**config.mk**
```make
export PLATFORM = ihp-sg13g2
export DESIGN_NAME = decode_ctrl_mc
export DESIGN_NICKNAME = d
export VERILOG_FILES = /design/src/rtl/decode_ctrl_mc.sv
export SDC_FILE = /design/constraint.sdc
export NUM_CORES = 1
export LEC_CHECK = 0
export BUFFER_PORTS_ARGS = -buffer_cell sg13g2_buf_1
export CELL_PAD_IN_SITES_DETAIL_PLACEMENT = 0
export CELL_PAD_IN_SITES_GLOBAL_PLACEMENT = 1
export CORE_ASPECT_RATIO = 1.75
export CORE_MARGIN = 24
export CORE_UTILIZATION = 36
export CTS_CLUSTER_DIAMETER = 150
export DETAILED_ROUTE_END_ITERATION = 10
export GPL_TIMING_DRIVEN = 0
export PLACE_DENSITY_LB_ADDON = 0.08
export SYNTH_ARGS = -nofsm -noshare
export SYNTH_HDL_FRONTEND = slang
export SYNTH_SLANG_ARGS = --single-unit
```
**constraint.sdc**
```tcl
create_clock -name clk -period 1.61 [get_ports clk]
set_clock_uncertainty 0.2 [all_clocks]
set_input_delay 0.2415 -clock clk [delete_from_list [all_inputs] [get_ports clk]]
set_output_delay 0.2415 -clock clk [all_outputs]
set_load 0.1 [all_outputs]
```
**src/rtl/decode_ctrl_mc.sv**
```systemverilog
// ID/EX decode controller: decodes RV32I+M into a registered EX control bundle and
// tracks occupancy of the iterative mul/div unit, holding the front end while it is busy.
module decode_ctrl_mc #(
   parameter int MUL_CYCLES = 3,
   parameter int DIV_CYCLES = 33,
   parameter bit ENABLE_M   = 1'b1
) (
   input  logic       clk,
   input  logic       rst_n,
   input  logic       id_valid_i,
   input  logic [6:0] op_i,
   input  logic [2:0] funct3_i,
   input  logic [6:0] funct7_i,
   input  logic       stall_i,
   input  logic       flush_i,
   output logic       stall_o,
   output logic       ex_valid_o,
   output logic [1:0] ex_result_src_o,
   output logic       ex_mem_write_o,
   output logic       ex_mem_read_o,
   output logic       ex_alu_src_o,
   output logic       ex_reg_write_o,
   output logic       ex_jump_o,
   output logic       ex_branch_o,
   output logic [2:0] ex_imm_src_o,
   output logic [4:0] ex_alu_ctrl_o,
   output logic       ex_md_last_o,
   output logic       ex_illegal_o
);

   localparam logic [6:0] OP_LOAD  = 7'b0000011;
   localparam logic [6:0] OP_STORE = 7'b0100011;
   localparam logic [6:0] OP_R     = 7'b0110011;
   localparam logic [6:0] OP_I     = 7'b0010011;
   localparam logic [6:0] OP_BR    = 7'b1100011;
   localparam logic [6:0] OP_JAL   = 7'b1101111;
   localparam logic [6:0] OP_JALR  = 7'b1100111;
   localparam logic [6:0] OP_LUI   = 7'b0110111;
   localparam logic [6:0] OP_AUIPC = 7'b0010111;

   localparam logic [4:0] ALU_ADD  = 5'h00;
   localparam logic [4:0] ALU_SUB  = 5'h01;
   localparam logic [4:0] ALU_AND  = 5'h02;
   localparam logic [4:0] ALU_OR   = 5'h03;
   localparam logic [4:0] ALU_XOR  = 5'h04;
   localparam logic [4:0] ALU_SLT  = 5'h05;
   localparam logic [4:0] ALU_SLTU = 5'h06;
   localparam logic [4:0] ALU_SLL  = 5'h07;
   localparam logic [4:0] ALU_SRL  = 5'h08;
   localparam logic [4:0] ALU_SRA  = 5'h09;

   localparam logic [7:0] MUL_LAT = 8'(MUL_CYCLES);
   localparam logic [7:0] DIV_LAT = 8'(DIV_CYCLES);

   typedef struct packed {
      logic [1:0] result_src;
      logic       mem_write;
      logic       mem_read;
      logic       alu_src;
      logic       reg_write;
      logic       jump;
      logic       branch;
      logic [2:0] imm_src;
      logic [4:0] alu_ctrl;
      logic       illegal;
   } ctl_t;

   typedef enum logic {IDLE, BUSY} state_t;

   state_t     state;
   logic [7:0] cnt;
   ctl_t       dec_p0;
   ctl_t       ex_p1;
   logic       vld_p1;
   logic [7:0] lat_p0;

   function automatic logic [4:0] alu_base(input logic [2:0] f3, input logic alt);
      logic [4:0] r;
      case (f3)
         3'b000:  r = alt ? ALU_SUB : ALU_ADD;
         3'b001:  r = ALU_SLL;
         3'b010:  r = ALU_SLT;
         3'b011:  r = ALU_SLTU;
         3'b100:  r = ALU_XOR;
         3'b101:  r = alt ? ALU_SRA : ALU_SRL;
         3'b110:  r = ALU_OR;
         default: r = ALU_AND;
      endcase
      return r;
   endfunction

   // ID: combinational decode of the instruction presented by the front end
   always_comb begin
      dec_p0 = '0;
      case (op_i)
         OP_LOAD: begin
            dec_p0.result_src = 2'b01;
            dec_p0.mem_read   = 1'b1;
            dec_p0.alu_src    = 1'b1;
            dec_p0.reg_write  = 1'b1;
         end
         OP_STORE: begin
            dec_p0.mem_write = 1'b1;
            dec_p0.alu_src   = 1'b1;
            dec_p0.imm_src   = 3'b001;
         end
         OP_R: begin
            if (funct7_i == 7'b0000001) begin
               if (ENABLE_M) begin
                  dec_p0.reg_write = 1'b1;
                  dec_p0.alu_ctrl  = {2'b10, funct3_i};
               end else begin
                  dec_p0.illegal = 1'b1;
               end
            end else begin
               dec_p0.reg_write = 1'b1;
               dec_p0.alu_ctrl  = alu_base(funct3_i, funct7_i[5]);
            end
         end
         OP_I: begin
            // addi never becomes sub; only srai honours funct7[5]
            dec_p0.reg_write = 1'b1;
            dec_p0.alu_src   = 1'b1;
            dec_p0.alu_ctrl  = alu_base(funct3_i, (funct3_i == 3'b101) & funct7_i[5]);
         end
         OP_BR: begin
            dec_p0.branch   = 1'b1;
            dec_p0.imm_src  = 3'b010;
            dec_p0.alu_ctrl = funct3_i[2] ? (funct3_i[1] ? ALU_SLTU : ALU_SLT) : ALU_SUB;
         end
         OP_JAL: begin
            dec_p0.result_src = 2'b10;
            dec_p0.reg_write  = 1'b1;
            dec_p0.jump       = 1'b1;
            dec_p0.imm_src    = 3'b011;
         end
         OP_JALR: begin
            dec_p0.result_src = 2'b10;
            dec_p0.reg_write  = 1'b1;
            dec_p0.jump       = 1'b1;
            dec_p0.alu_src    = 1'b1;
         end
         OP_LUI, OP_AUIPC: begin
            dec_p0.reg_write = 1'b1;
            dec_p0.alu_src   = 1'b1;
            dec_p0.imm_src   = 3'b100;
         end
         default: dec_p0.illegal = 1'b1;
      endcase
   end

   assign lat_p0 = funct3_i[2] ? DIV_LAT : MUL_LAT;

   // EX: registered bundle plus mul/div occupancy tracking
   always_ff @(posedge clk or negedge rst_n) begin
      if (!rst_n) begin
         state  <= IDLE;
         cnt    <= 8'd0;
         ex_p1  <= '0;
         vld_p1 <= 1'b0;
      end else if (flush_i) begin
         state  <= IDLE;
         cnt    <= 8'd0;
         ex_p1  <= '0;
         vld_p1 <= 1'b0;
      end else if (!stall_i) begin
         if (state == BUSY) begin
            if (cnt == 8'd1) begin
               state <= IDLE;
               cnt   <= 8'd0;
            end else begin
               cnt <= cnt - 8'd1;
            end
         end else if (id_valid_i) begin
            ex_p1  <= dec_p0;
            vld_p1 <= 1'b1;
            if (dec_p0.alu_ctrl[4] && (lat_p0 > 8'd1)) begin
               state <= BUSY;
               cnt   <= lat_p0 - 8'd1;
            end
         end else begin
            ex_p1  <= '0;
            vld_p1 <= 1'b0;
         end
      end
   end

   assign stall_o         = (state == BUSY);
   assign ex_valid_o      = vld_p1;
   assign ex_result_src_o = ex_p1.result_src;
   assign ex_mem_write_o  = ex_p1.mem_write;
   assign ex_mem_read_o   = ex_p1.mem_read;
   assign ex_alu_src_o    = ex_p1.alu_src;
   assign ex_reg_write_o  = ex_p1.reg_write;
   assign ex_jump_o       = ex_p1.jump;
   assign ex_branch_o     = ex_p1.branch;
   assign ex_imm_src_o    = ex_p1.imm_src;
   assign ex_alu_ctrl_o   = ex_p1.alu_ctrl;
   assign ex_illegal_o    = ex_p1.illegal;
   assign ex_md_last_o    = vld_p1 & ex_p1.alu_ctrl[4] & (state == IDLE);

endmodule

```
After elaboration in Yosys (flattened, before gate mapping) --
Cells that the tools add are included.
Storage, ports and cells: bits in registers 27, logic and storage cells 90
Operators by class: add/subtract/negate cells 2, magnitude comparators 1, equal/unequal tests 19, mux-type cells 40, bitwise gates (word level) 4, reductions and logical operators 11
Operators by type and width (count):
- 17-bit two-way mux | 4
- 4-bit case mux with 7 select lines | 2
- 8-bit two-way mux | 6
- 7-bit by 6-bit equality test with 1-bit output (second input constant) | 3
- 7-bit equality test (second input constant) | 3
- 1-bit two-way mux | 21
- 5-bit case mux with 3 select lines | 1
- 7-bit by 5-bit equality test with 1-bit output (second input constant) | 2
- 3-bit case mux with 4 select lines | 1
- 3-bit equality test (second input constant) | 3
- 9-bit OR reduction | 1
- 8-bit by 1-bit equality test with 1-bit output (second input constant) | 1
- 8-bit by 1-bit subtractor with 8-bit output (second input constant) | 1
- 7-bit by 1-bit equality test with 1-bit output (second input constant) | 1
- 7-bit by 2-bit equality test with 1-bit output (second input constant) | 1
- 7-bit OR reduction | 1
- 6-bit by 1-bit subtractor with 7-bit output (second input constant) | 1
- 3-bit by 2-bit equality test with 1-bit output (second input constant) | 2
- 6-bit by 1-bit > comparator with 1-bit output (second input constant) | 1
- 6-bit two-way mux | 1
- 3-bit nonzero test | 2
- 6-bit OR reduction | 1
- 5-bit two-way mux | 1
- 2-bit case mux with 2 select lines | 1
- 12 further kinds | 15

Longest topological paths before layout --
Gate-level depths: netlist of the first run.
depth in word-level cells 11, gate-level depth with buffers 6

Least setup slack after synthesis of the first run --
OpenSTA, ideal clock, no wires.
kind register -> register, start register state (netlist: stall_o), end register cnt[4], data arrival time 1.137 ns, setup slack 0.156 ns, cell stages (with the launch flop) 6, buffers on the path 1, clock period less this slack 1.454 ns, cell sequence dfrbpq_1 -> buf_1 -> nand2_1 -> or4_1 -> nor3_1 -> a21o_1
On the way: word-level cells in the longest chain between the ends 3
Ends and longest elaborated chain:
- start, declared | line 70 | state_t state;
- start signal, assigned | line 157 | state <= IDLE;
- start signal, assigned | line 162 | state <= IDLE;
- start signal, assigned | line 169 | state <= IDLE;
- 8-bit two-way mux | line 167 | if (state == BUSY) begin
- 8-bit two-way mux | line 166 | end else if (!stall_i) begin
- 8-bit two-way mux | line 161 | end else if (flush_i) begin
- end signal, assigned | line 172 | cnt <= cnt - 8'd1;
- end signal, assigned | line 179 | cnt <= lat_p0 - 8'd1;
- end, declared | line 71 | logic [7:0] cnt;
Parallel ways exist; a longest one is shown, timed or not. The select of a mux whose other input is x is not followed. A chain may end at the register's enable or synchronous reset.

Final worst setup path of the first run --
start register state (netlist: stall_o), end output ex_md_last_o
On the way: word-level cells in the longest chain between the ends 2
Ends and longest elaborated chain:
- 1-bit inverter | line 200 | assign ex_md_last_o = vld_p1 & ex_p1.alu_ctrl[4] & (state == IDLE);
- 1-bit bitwise AND | line 200
- end, declared | line 27 | output logic ex_md_last_o,
Every way passes these cells.

==> metrics.yaml, run 1 <==
outcome: "completed"
final_common_cell: "buf_1"
cap_violations: 0
worst-setup-path-type: "reg2out"
start_kind: "flop"
clk_pin_slew_ps: 50
syn-num-nets: 209
worst_slew_pin_slew_ps: 449.7
hold_path_end: "ex_alu_ctrl_o[3]"
io_pins: 42
place_hpwl_um: 5714
setup_viol: 0
regArea_um2: 1225
grt_usage: 0.05396
synthDistinctLibCells: 29
end_kind: "output port"
syn2layout_area_growth_pct: 16.41
fin_util: 0.4427
vias_per_cell: 6.143
power_leakage_nw: 252.2
syn_inst: 187
yosys_warnings: 1
initial_core_util: 0.3803
dieWidth_um: 114.0
drt-pass1-iter-count: 4
ctsHtreeMaxLevel: 2
min_period_over_period: 0.9084
rows: 29
wirelength_um: 6919
multi_input_area_um2: 1359
power.total_mw: 1.211
die_area_um2: 18630
max_freq_mhz: 683.8
clkLatencyLatePin_ps: 200
final_nets: 265
diodes: 0
dp_cells: 236
setup_tns_ps: 0
crit_fanout: 4
min_period_ps: 1463
r2r_start: "stall_o"
cts_buffers: 5
hold_viol: 0
r2r_cells: 6
fillers: 494
grt_pass1_wl_um: 10780
wire_per_inst_um: 28.36
drive_above_1_share: 0.06557
grt_pass1_vias: 1587
coreArea_um2: 7209
final_cell_mix: "buf_1, dfrbpq_1, inv_1, o21ai_1"
gp_congestion: 0.5313
instances_no_fill: 244
arrival_ps: 1020
vias: 1499
die_h_um: 163.4
cts_setup_buffers: 0
drv_fanout: 0
port_buffers: 40
rsz0062_at_grt: "false"
crit_required_ps: 1170
powerDensity_nw_per_um2: 379.3
synth-seq-cells: 25
synth_seq_area_share: 0.4468
cts_tree: "done"
synthesis.area_um2: 2742
clockBufferDepth: 2
cts.sinks: 25
min_from: "funct3_i[0]"
hp-class: "in2reg"
hold_depth: 3
taps: 0
ir_worst_vdd_uv: 1871
drt_first_iter_violations: 51
timing.rr.end: "ex_reg_write_o"
antenna_found_initial: 0
root_buffer: "buf_4"
drv_slew: 0
grt_overflow: 0
grt_max_degree: 9
rrSetupSlack_ps: 230
ant_nets: 0
avgSynthCellArea_um2: 14.66
route.detailed.drc: 0
relSlewSlack: 0.8207
-- stage by stage --
step	cell area, µm²	setup WS, ps	hold WS [ps]
floorplan	2742	156.1	77.48
global placement	3032	61.04	75.63
detailed placement	3097	-10.33	81.27
CTS	3186	73.00	85.36
global route	3192	95.15	99.05
finish	3192	147.5	90.86
-- cell families (layout without fill, tap and decap cells) --
kind of cell / after synthesis / count (layout) / synth area share
flip-flops: 25 / 25 / 0.4468
multiplexers: 1 / 1 / 0.006619
XOR/XNOR: 2 / 2 / 0.01059
buffers and inverters: 26 / 83 / 0.05957
AO/OA/AOI/OAI: 45 / 45 / 0.1621
AND/OR/NAND/NOR: 88 / 88 / 0.3144
-- worst max-delay path by stage --
stage	from	to	slack, ps	depth (start not counted)
after floorplan	stall_o	cnt[4]	160	5
after global placement	op_i[2]	ex_alu_ctrl_o[1]	60	6
after detailed placement	stall_i	ex_reg_write_o	-10	7
after CTS	stall_o	ex_reg_write_o	70	6
after global routing	stall_o	ex_md_last_o	100	3
final	stall_o	ex_md_last_o	150	3
-- synthesized netlist by cell type (all sizes together) --
cell type / n / area share
a21o: 5 / 0.023
a21oi: 14 / 0.048
a22oi: 7 / 0.028
and2: 2 / 0.0066
and3: 1 / 0.0046
and4: 1 / 0.0053
buf: 8 / 0.024
dfrbpq: 25 / 0.45
inv: 18 / 0.036
mux2: 1 / 0.0066
nand2: 17 / 0.045
nand2b: 10 / 0.039
nand3: 5 / 0.017
nand3b: 2 / 0.0093
nand4: 5 / 0.020
nor2: 17 / 0.045
nor2b: 5 / 0.017
nor3: 7 / 0.023
nor4: 9 / 0.052
o21ai: 19 / 0.063
or2: 3 / 0.0099
or4: 4 / 0.022
xnor2: 1 / 0.0053
xor2: 1 / 0.0053
-- registers in the layout, indices dropped and copies added, names as in the netlist --
signal / cells
cnt: 8
ex_alu_ctrl_o: 5
ex_imm_src_o: 3
ex_alu_src_o: 1
ex_branch_o: 1
ex_illegal_o: 1
ex_mem_read_o: 1
ex_mem_write_o: 1
ex_reg_write_o: 1
ex_result_src_o: 1
ex_valid_o: 1
stall_o: 1
-- power by group --
part | switching, mW | internal (mW) | total (mW)
clock network | 0.150 | 0.121 | 0.271
logic | 0.0679 | 0.0304 | 0.0984
registers | 0.00121 | 0.840 | 0.841
total | 0.220 | 0.991 | 1.21
-- final cells by class --
type / count / area share
Clock inverter: 3 / 0.005117
Timing Repair Buffer: 49 / 0.1114
Inverter: 18 / 0.03070
Sequential cell: 25 / 0.3837
Multi-Input combinational cell: 136 / 0.4258
Clock buffer: 5 / 0.02274
Buffer: 8 / 0.02047
-- routing by layer --
| layer | vias up | wire, µm | track usage |
|---|---|---|---|
| Metal5 | - | 0 | 0 |
| Metal2 | 687 | 4241 | 0.1552 |
| Metal3 | 28 | 2544 | 0.07011 |
| Metal1 | 784 | - | - |
| Metal4 | 0 | 133 | 0 |
-- timing repair --
item                                    CTS  global route
endpoints found under the setup margin    0             7
gates resized for setup                   0             1
hold buffers                              0             0
-- worst max-delay path, stage by stage, from the launching register on --
cell and delay, ps:
dfrbpq_1 220, inv_1 120, and3_1 130, buf_1 360
Note: power is estimated with default switching activity, not from simulation.
==> run 2: changes to the inputs <==
--- a/config.mk
+++ b/config.mk
@@ -6,11 +6,11 @@
 export NUM_CORES = 1
 export LEC_CHECK = 0
 export BUFFER_PORTS_ARGS = -buffer_cell sg13g2_buf_1
-export CELL_PAD_IN_SITES_DETAIL_PLACEMENT = 0
-export CELL_PAD_IN_SITES_GLOBAL_PLACEMENT = 1
+export CELL_PAD_IN_SITES_DETAIL_PLACEMENT = 1
+export CELL_PAD_IN_SITES_GLOBAL_PLACEMENT = 2
 export CORE_ASPECT_RATIO = 1.75
 export CORE_MARGIN = 24
-export CORE_UTILIZATION = 36
+export CORE_UTILIZATION = 33
 export CTS_CLUSTER_DIAMETER = 150
 export DETAILED_ROUTE_END_ITERATION = 10
 export GPL_TIMING_DRIVEN = 0
==> run 2 against run 1 <==
  * Fmax increased by 0.97%
  * Total power increased by 0.19%
  * Sequential share of layout area unchanged
  * Core utilization decreased by 4.6 points
  * Die area increased by 5.8%
  * Combinational power increased by 0.8%
  * Critical endpoint is now ex_alu_ctrl_o[3]
  * Highest routed layer unchanged
==> metrics.yaml, run 2 (synthesis results as in run 1) <==
final_common_cell: "buf_1"
top_register: "cnt"
sequentialPowerShare: 0.693
wire_per_inst_um: 30.09
worst-setup-path-type: "in2reg"
clk_pin_slew_ps: 60
root_buffer: "buf_4"
final_nets: 265
grt_max_degree: 9
antenna_found_initial: 0
place_hpwl_um: 6096
drt-metal2-wl_um: 4467
wl_metal3_um: 2643
diodes: 0
grt_pass1_wl_um: 11230
cts_buffers: 5
coreArea_um2: 8043
drt-pass1-iter-count: 4
hp-class: "in2reg"
swShare: 0.1830
setup_viol: 0
ctsHtreeMaxLevel: 2
cts_resized: 0
largest_register_ffs: 8
route.metal4.wl_um: 233
final_cell_mix: "buf_1, dfrbpq_1, inv_1, o21ai_1"
clockBufferDepth: 2
route.detailed.drc: 0
min_period_over_period: 0.8997
vias_per_cell: 6.193
stdcell_area_um2: 3192
vias: 1511
ir_worst_vdd_uv: 4749
cts_setup_buffers: 0
timing.hold.ws_ps: 85.69
dp_worst_setup_slack_ps: -67.93
syn2layout_area_growth_pct: 16.41
outcome: "completed"
cts_tree: "done"
powerDensity_nw_per_um2: 380.0
drv_fanout: 0
cts.sinks: 25
dieWidth_um: 116.9
path_cells: "buf_1, nand3b_1, nand2b_2, nor4_2, nand4_1, o21ai_1"
power_frac_comb: 0.082
max_stage_delay_ps: 250
drv_slew: 0
clkLatencyLatePin_ps: 200
die_h_um: 168.6
rsz0062_at_grt: "false"
io_pins: 42
initial_core_util: 0.3409
crit_fanout: 8
die_area_um2: 19710
drt_first_iter_violations: 168
min_period_ps: 1448
rows: 31
placed_area_um2: 3097
worst_slew_pin_slew_ps: 438.0
path_delay_family: "simple AND/OR/NAND/NOR gates"
layout_setup_ws_ps: 161.5
grt_overflow: 0
crit_required_ps: 1470
grt_pass1_vias: 1570
crit_slowest_cell: "nand4_1"
end_kind: "flop"
power_leakage_nw: 289.4
gp_congestion: 0.5245
port_buffers: 40
intPower_mw: 0.9906
arrival_ps: 1310
p_switching_mw: 0.2219
wirelength_um: 7343
relSlewSlack: 0.8253
cap_violations: 0
pwr-share-clk: 0.225
grt_usage: 0.05282
drive_above_1_share: 0.06557
taps: 0
start_kind: "primary input"
cts_hold_buffers: 0
max_freq_mhz: 690.4
hold_viol: 0
crit_buf_inv: 1
ant_nets: 0
==> run 2: area by class of cell <==
class / count / area [µm²]
plain buffers: 8 / 65.32
multi-input cells: 136 / 1359
flip-flops and latches: 25 / 1225
clock buffers: 5 / 72.58
fillers: 612 / 4852
repair buffers: 49 / 355.6
clock inverters: 3 / 16.33
inverters: 18 / 97.98
==> run 2: tightest hold or removal path, stage by stage <==
cell	delay, ps
buf_1	100
nand2_1	50
o21ai_1	60
==> run 2: worst paths after layout <==
check | startpoint | endpoint | slack [ps] | depth (start not counted)
min reg2reg | ex_illegal_o | ex_illegal_o | 90 | 2
max reg2reg | stall_o | ex_alu_ctrl_o[3] | 190 | 5
max in group asynchronous | rst_n | cnt[2] | 450 | 4
max | op_i[2] | ex_alu_ctrl_o[3] | 160 | 6
min in group asynchronous | rst_n | ex_alu_ctrl_o[2] | 170 | 2
min | funct3_i[1] | ex_alu_ctrl_o[1] | 90 | 3
==> run 2: routing by layer <==
layer   vias up  share of wire  track usage
Metal3       31           0.36      0.06494
Metal5        -              0            0
Metal4        0          0.032     0.001192
Metal2      693           0.61       0.1571
Metal1      787              -            -
==> run 2: stage by stage <==
stage,TNS [ps],power [mW],std cells,util
finish,0,1.213,244,0.3968
global route,0,1.258,244,0.3968
CTS,0,1.223,244,0.3961
detailed placement,-377.5,0.9531,236,0.3851
global placement,-20.72,0.9465,227,0.3769
floorplan,0,0.9063,187,-
==> run 2: power groups by stage <==
stage / Combinational [mW] / Clock (mW) / Sequential, mW
final: 0.0992 / 0.273 / 0.840
after detailed placement: 0.0995 / 0 / 0.854
after CTS: 0.100 / 0.283 / 0.840
after global placement: 0.0927 / 0 / 0.854
after floorplan: 0.0395 / 0 / 0.867
after global routing: 0.110 / 0.309 / 0.839
==> run 3: changes to the inputs <==
--- a/config.mk
+++ b/config.mk
@@ -10,7 +10,8 @@
 export CELL_PAD_IN_SITES_GLOBAL_PLACEMENT = 2
 export CORE_ASPECT_RATIO = 1.75
 export CORE_MARGIN = 24
-export CORE_UTILIZATION = 33
+export CORE_UTILIZATION = 34
+export CTS_BUF_LIST = sg13g2_buf_4
 export CTS_CLUSTER_DIAMETER = 150
 export DETAILED_ROUTE_END_ITERATION = 10
 export GPL_TIMING_DRIVEN = 0
==> run 3 against run 2 <==
  * Design area unchanged
  * Hold slack better by 7.9 ps
  * Worst setup slack worse by 11 ps
  * Fmax down 0.75%
  * Via count down 0.26%
  * Largest cell class unchanged
  * Largest power group unchanged
  * Critical endpoint unchanged
==> metrics.yaml, run 3 (synthesis results as in run 1) <==
grt_pass1_vias: 1599
hold_depth: 3
r2r_cells: 6
ctsHtreeMaxLevel: 2
dp_worst_setup_slack_ps: -58.86
drt-pass1-iter-count: 4
min_from: "op_i[4]"
coreArea_um2: 7675
cts_tree: "done"
ant_nets: 0
route.detailed.drc: 0
gp_congestion: 0.5308
wl_metal3_um: 2688
clkLatencyLatePin_ps: 190
grt_usage: 0.05198
sequentialPowerShare: 0.697
rrSetupSlack_ps: 170
arrival_ps: 1330
hold_viol: 0
fillers: 592
final_nets: 265
clk_pin_slew_ps: 50
layout_setup_ws_ps: 150.6
power.total_mw: 1.206
ir_worst_vdd_uv: 2120
worst-setup-path-type: "in2reg"
intPower_mw: 0.9909
stdcell_area_um2: 3192
min_period_over_period: 0.9065
power_leakage_nw: 263.3
drt_first_iter_violations: 81
wire_per_inst_um: 29.34
placed_area_um2: 3097
antenna_found_initial: 0
crit_slowest_cell: "nand4_1"
top_register: "cnt"
timing.hold.ws_ps: 93.57
diodes: 0
fin_util: 0.4158
setup_viol: 0
io_pins: 42
max_freq_mhz: 685.2
swShare: 0.1783
drv_slew: 0
port_buffers: 40
vias_per_cell: 6.176
p_switching_mw: 0.2151
setup_tns_ps: 0
hold_path_end: "ex_imm_src_o[2]"
wirelength_um: 7159
instances_no_fill: 244
drv_fanout: 0
cts_buffers: 5
die_h_um: 166.8
outcome: "completed"
initial_core_util: 0.3572
cap_violations: 0
dp_cells: 236
dieWidth_um: 115.9
grt_overflow: 0
taps: 0
rows: 30
final_common_cell: "buf_1"
route.metal4.wl_um: 96
worst_slew_pin_slew_ps: 441.8
grt_pass1_wl_um: 11130
r2r_start: "stall_o"
cts.sinks: 25
clockBufferDepth: 2
final_cell_mix: "buf_1, dfrbpq_1, inv_1, o21ai_1"
timing.rr.end: "cnt[4]"
crit_fanout: 8
grt_max_degree: 9
path_cells: "buf_1, nand3b_1, nand2b_2, nor4_2, nand4_1, o21ai_1"
hp-class: "in2reg"
end_kind: "flop"
syn2layout_area_growth_pct: 16.41
pwr-share-clk: 0.221
power_frac_comb: 0.082
min_period_ps: 1459
max_stage_delay_ps: 270
rsz0062_at_grt: "false"
root_buffer: "buf_4"
powerDensity_nw_per_um2: 378.0
drive_above_1_share: 0.06557
place_hpwl_um: 6066
largest_register_ffs: 8
crit_required_ps: 1480
vias: 1507
drt-metal2-wl_um: 4373
relSlewSlack: 0.8238
start_kind: "primary input"
die_area_um2: 19330
run 3: worst max-delay path by stage:
stage / start / endpoint / slack (ps) / depth (start not counted)
floorplan: stall_o / cnt[4] / 160 / 5
global placement: op_i[2] / ex_alu_ctrl_o[3] / -30 / 6
detailed placement: stall_i / ex_mem_read_o / -60 / 7
CTS: stall_o / ex_reg_write_o / 90 / 6
global route: stall_o / cnt[4] / 50 / 6
finish: op_i[2] / ex_alu_ctrl_o[3] / 150 / 6
run 3: layer usage:
| layer | GRT usage | share of wire | up-vias |
|---|---|---|---|
| Metal1 | - | - | 788 |
| Metal2 | 0.1499 | 0.61 | 704 |
| Metal3 | 0.06816 | 0.38 | 15 |
| Metal4 | 0 | 0.013 | 0 |
| Metal5 | 0 | 0 | - |
run 3: layout make-up:
cell class,instances,area (µm²),area share
Multi-Input combinational cell,136,1359,0.4258
Buffer,8,65.32,0.02047
Clock inverter,3,16.33,0.005117
Timing Repair Buffer,49,355.6,0.1114
Inverter,18,97.98,0.03070
Sequential cell,25,1225,0.3837
Clock buffer,5,72.58,0.02274
run 3: repair_timing:
action,CTS,global route
endpoints found under the setup margin,0,7
hold buffers,0,0
gates resized for setup,0,1
setup buffers,0,0
run 3: power groups by stage:
stage	sequential, mW	combinational [mW]	clock (mW)
after floorplan	0.867	0.0395	0
after global placement	0.854	0.0924	0
after global routing	0.840	0.109	0.292
after detailed placement	0.854	0.0992	0
final	0.841	0.0989	0.266
after CTS	0.841	0.0995	0.275
run 3: worst max-delay path, delay by kind of cell:
family / cells / cell delay [ps]
buf+inv: 1 / 120
compound gates: 1 / 80
simple gates: 4 / 890
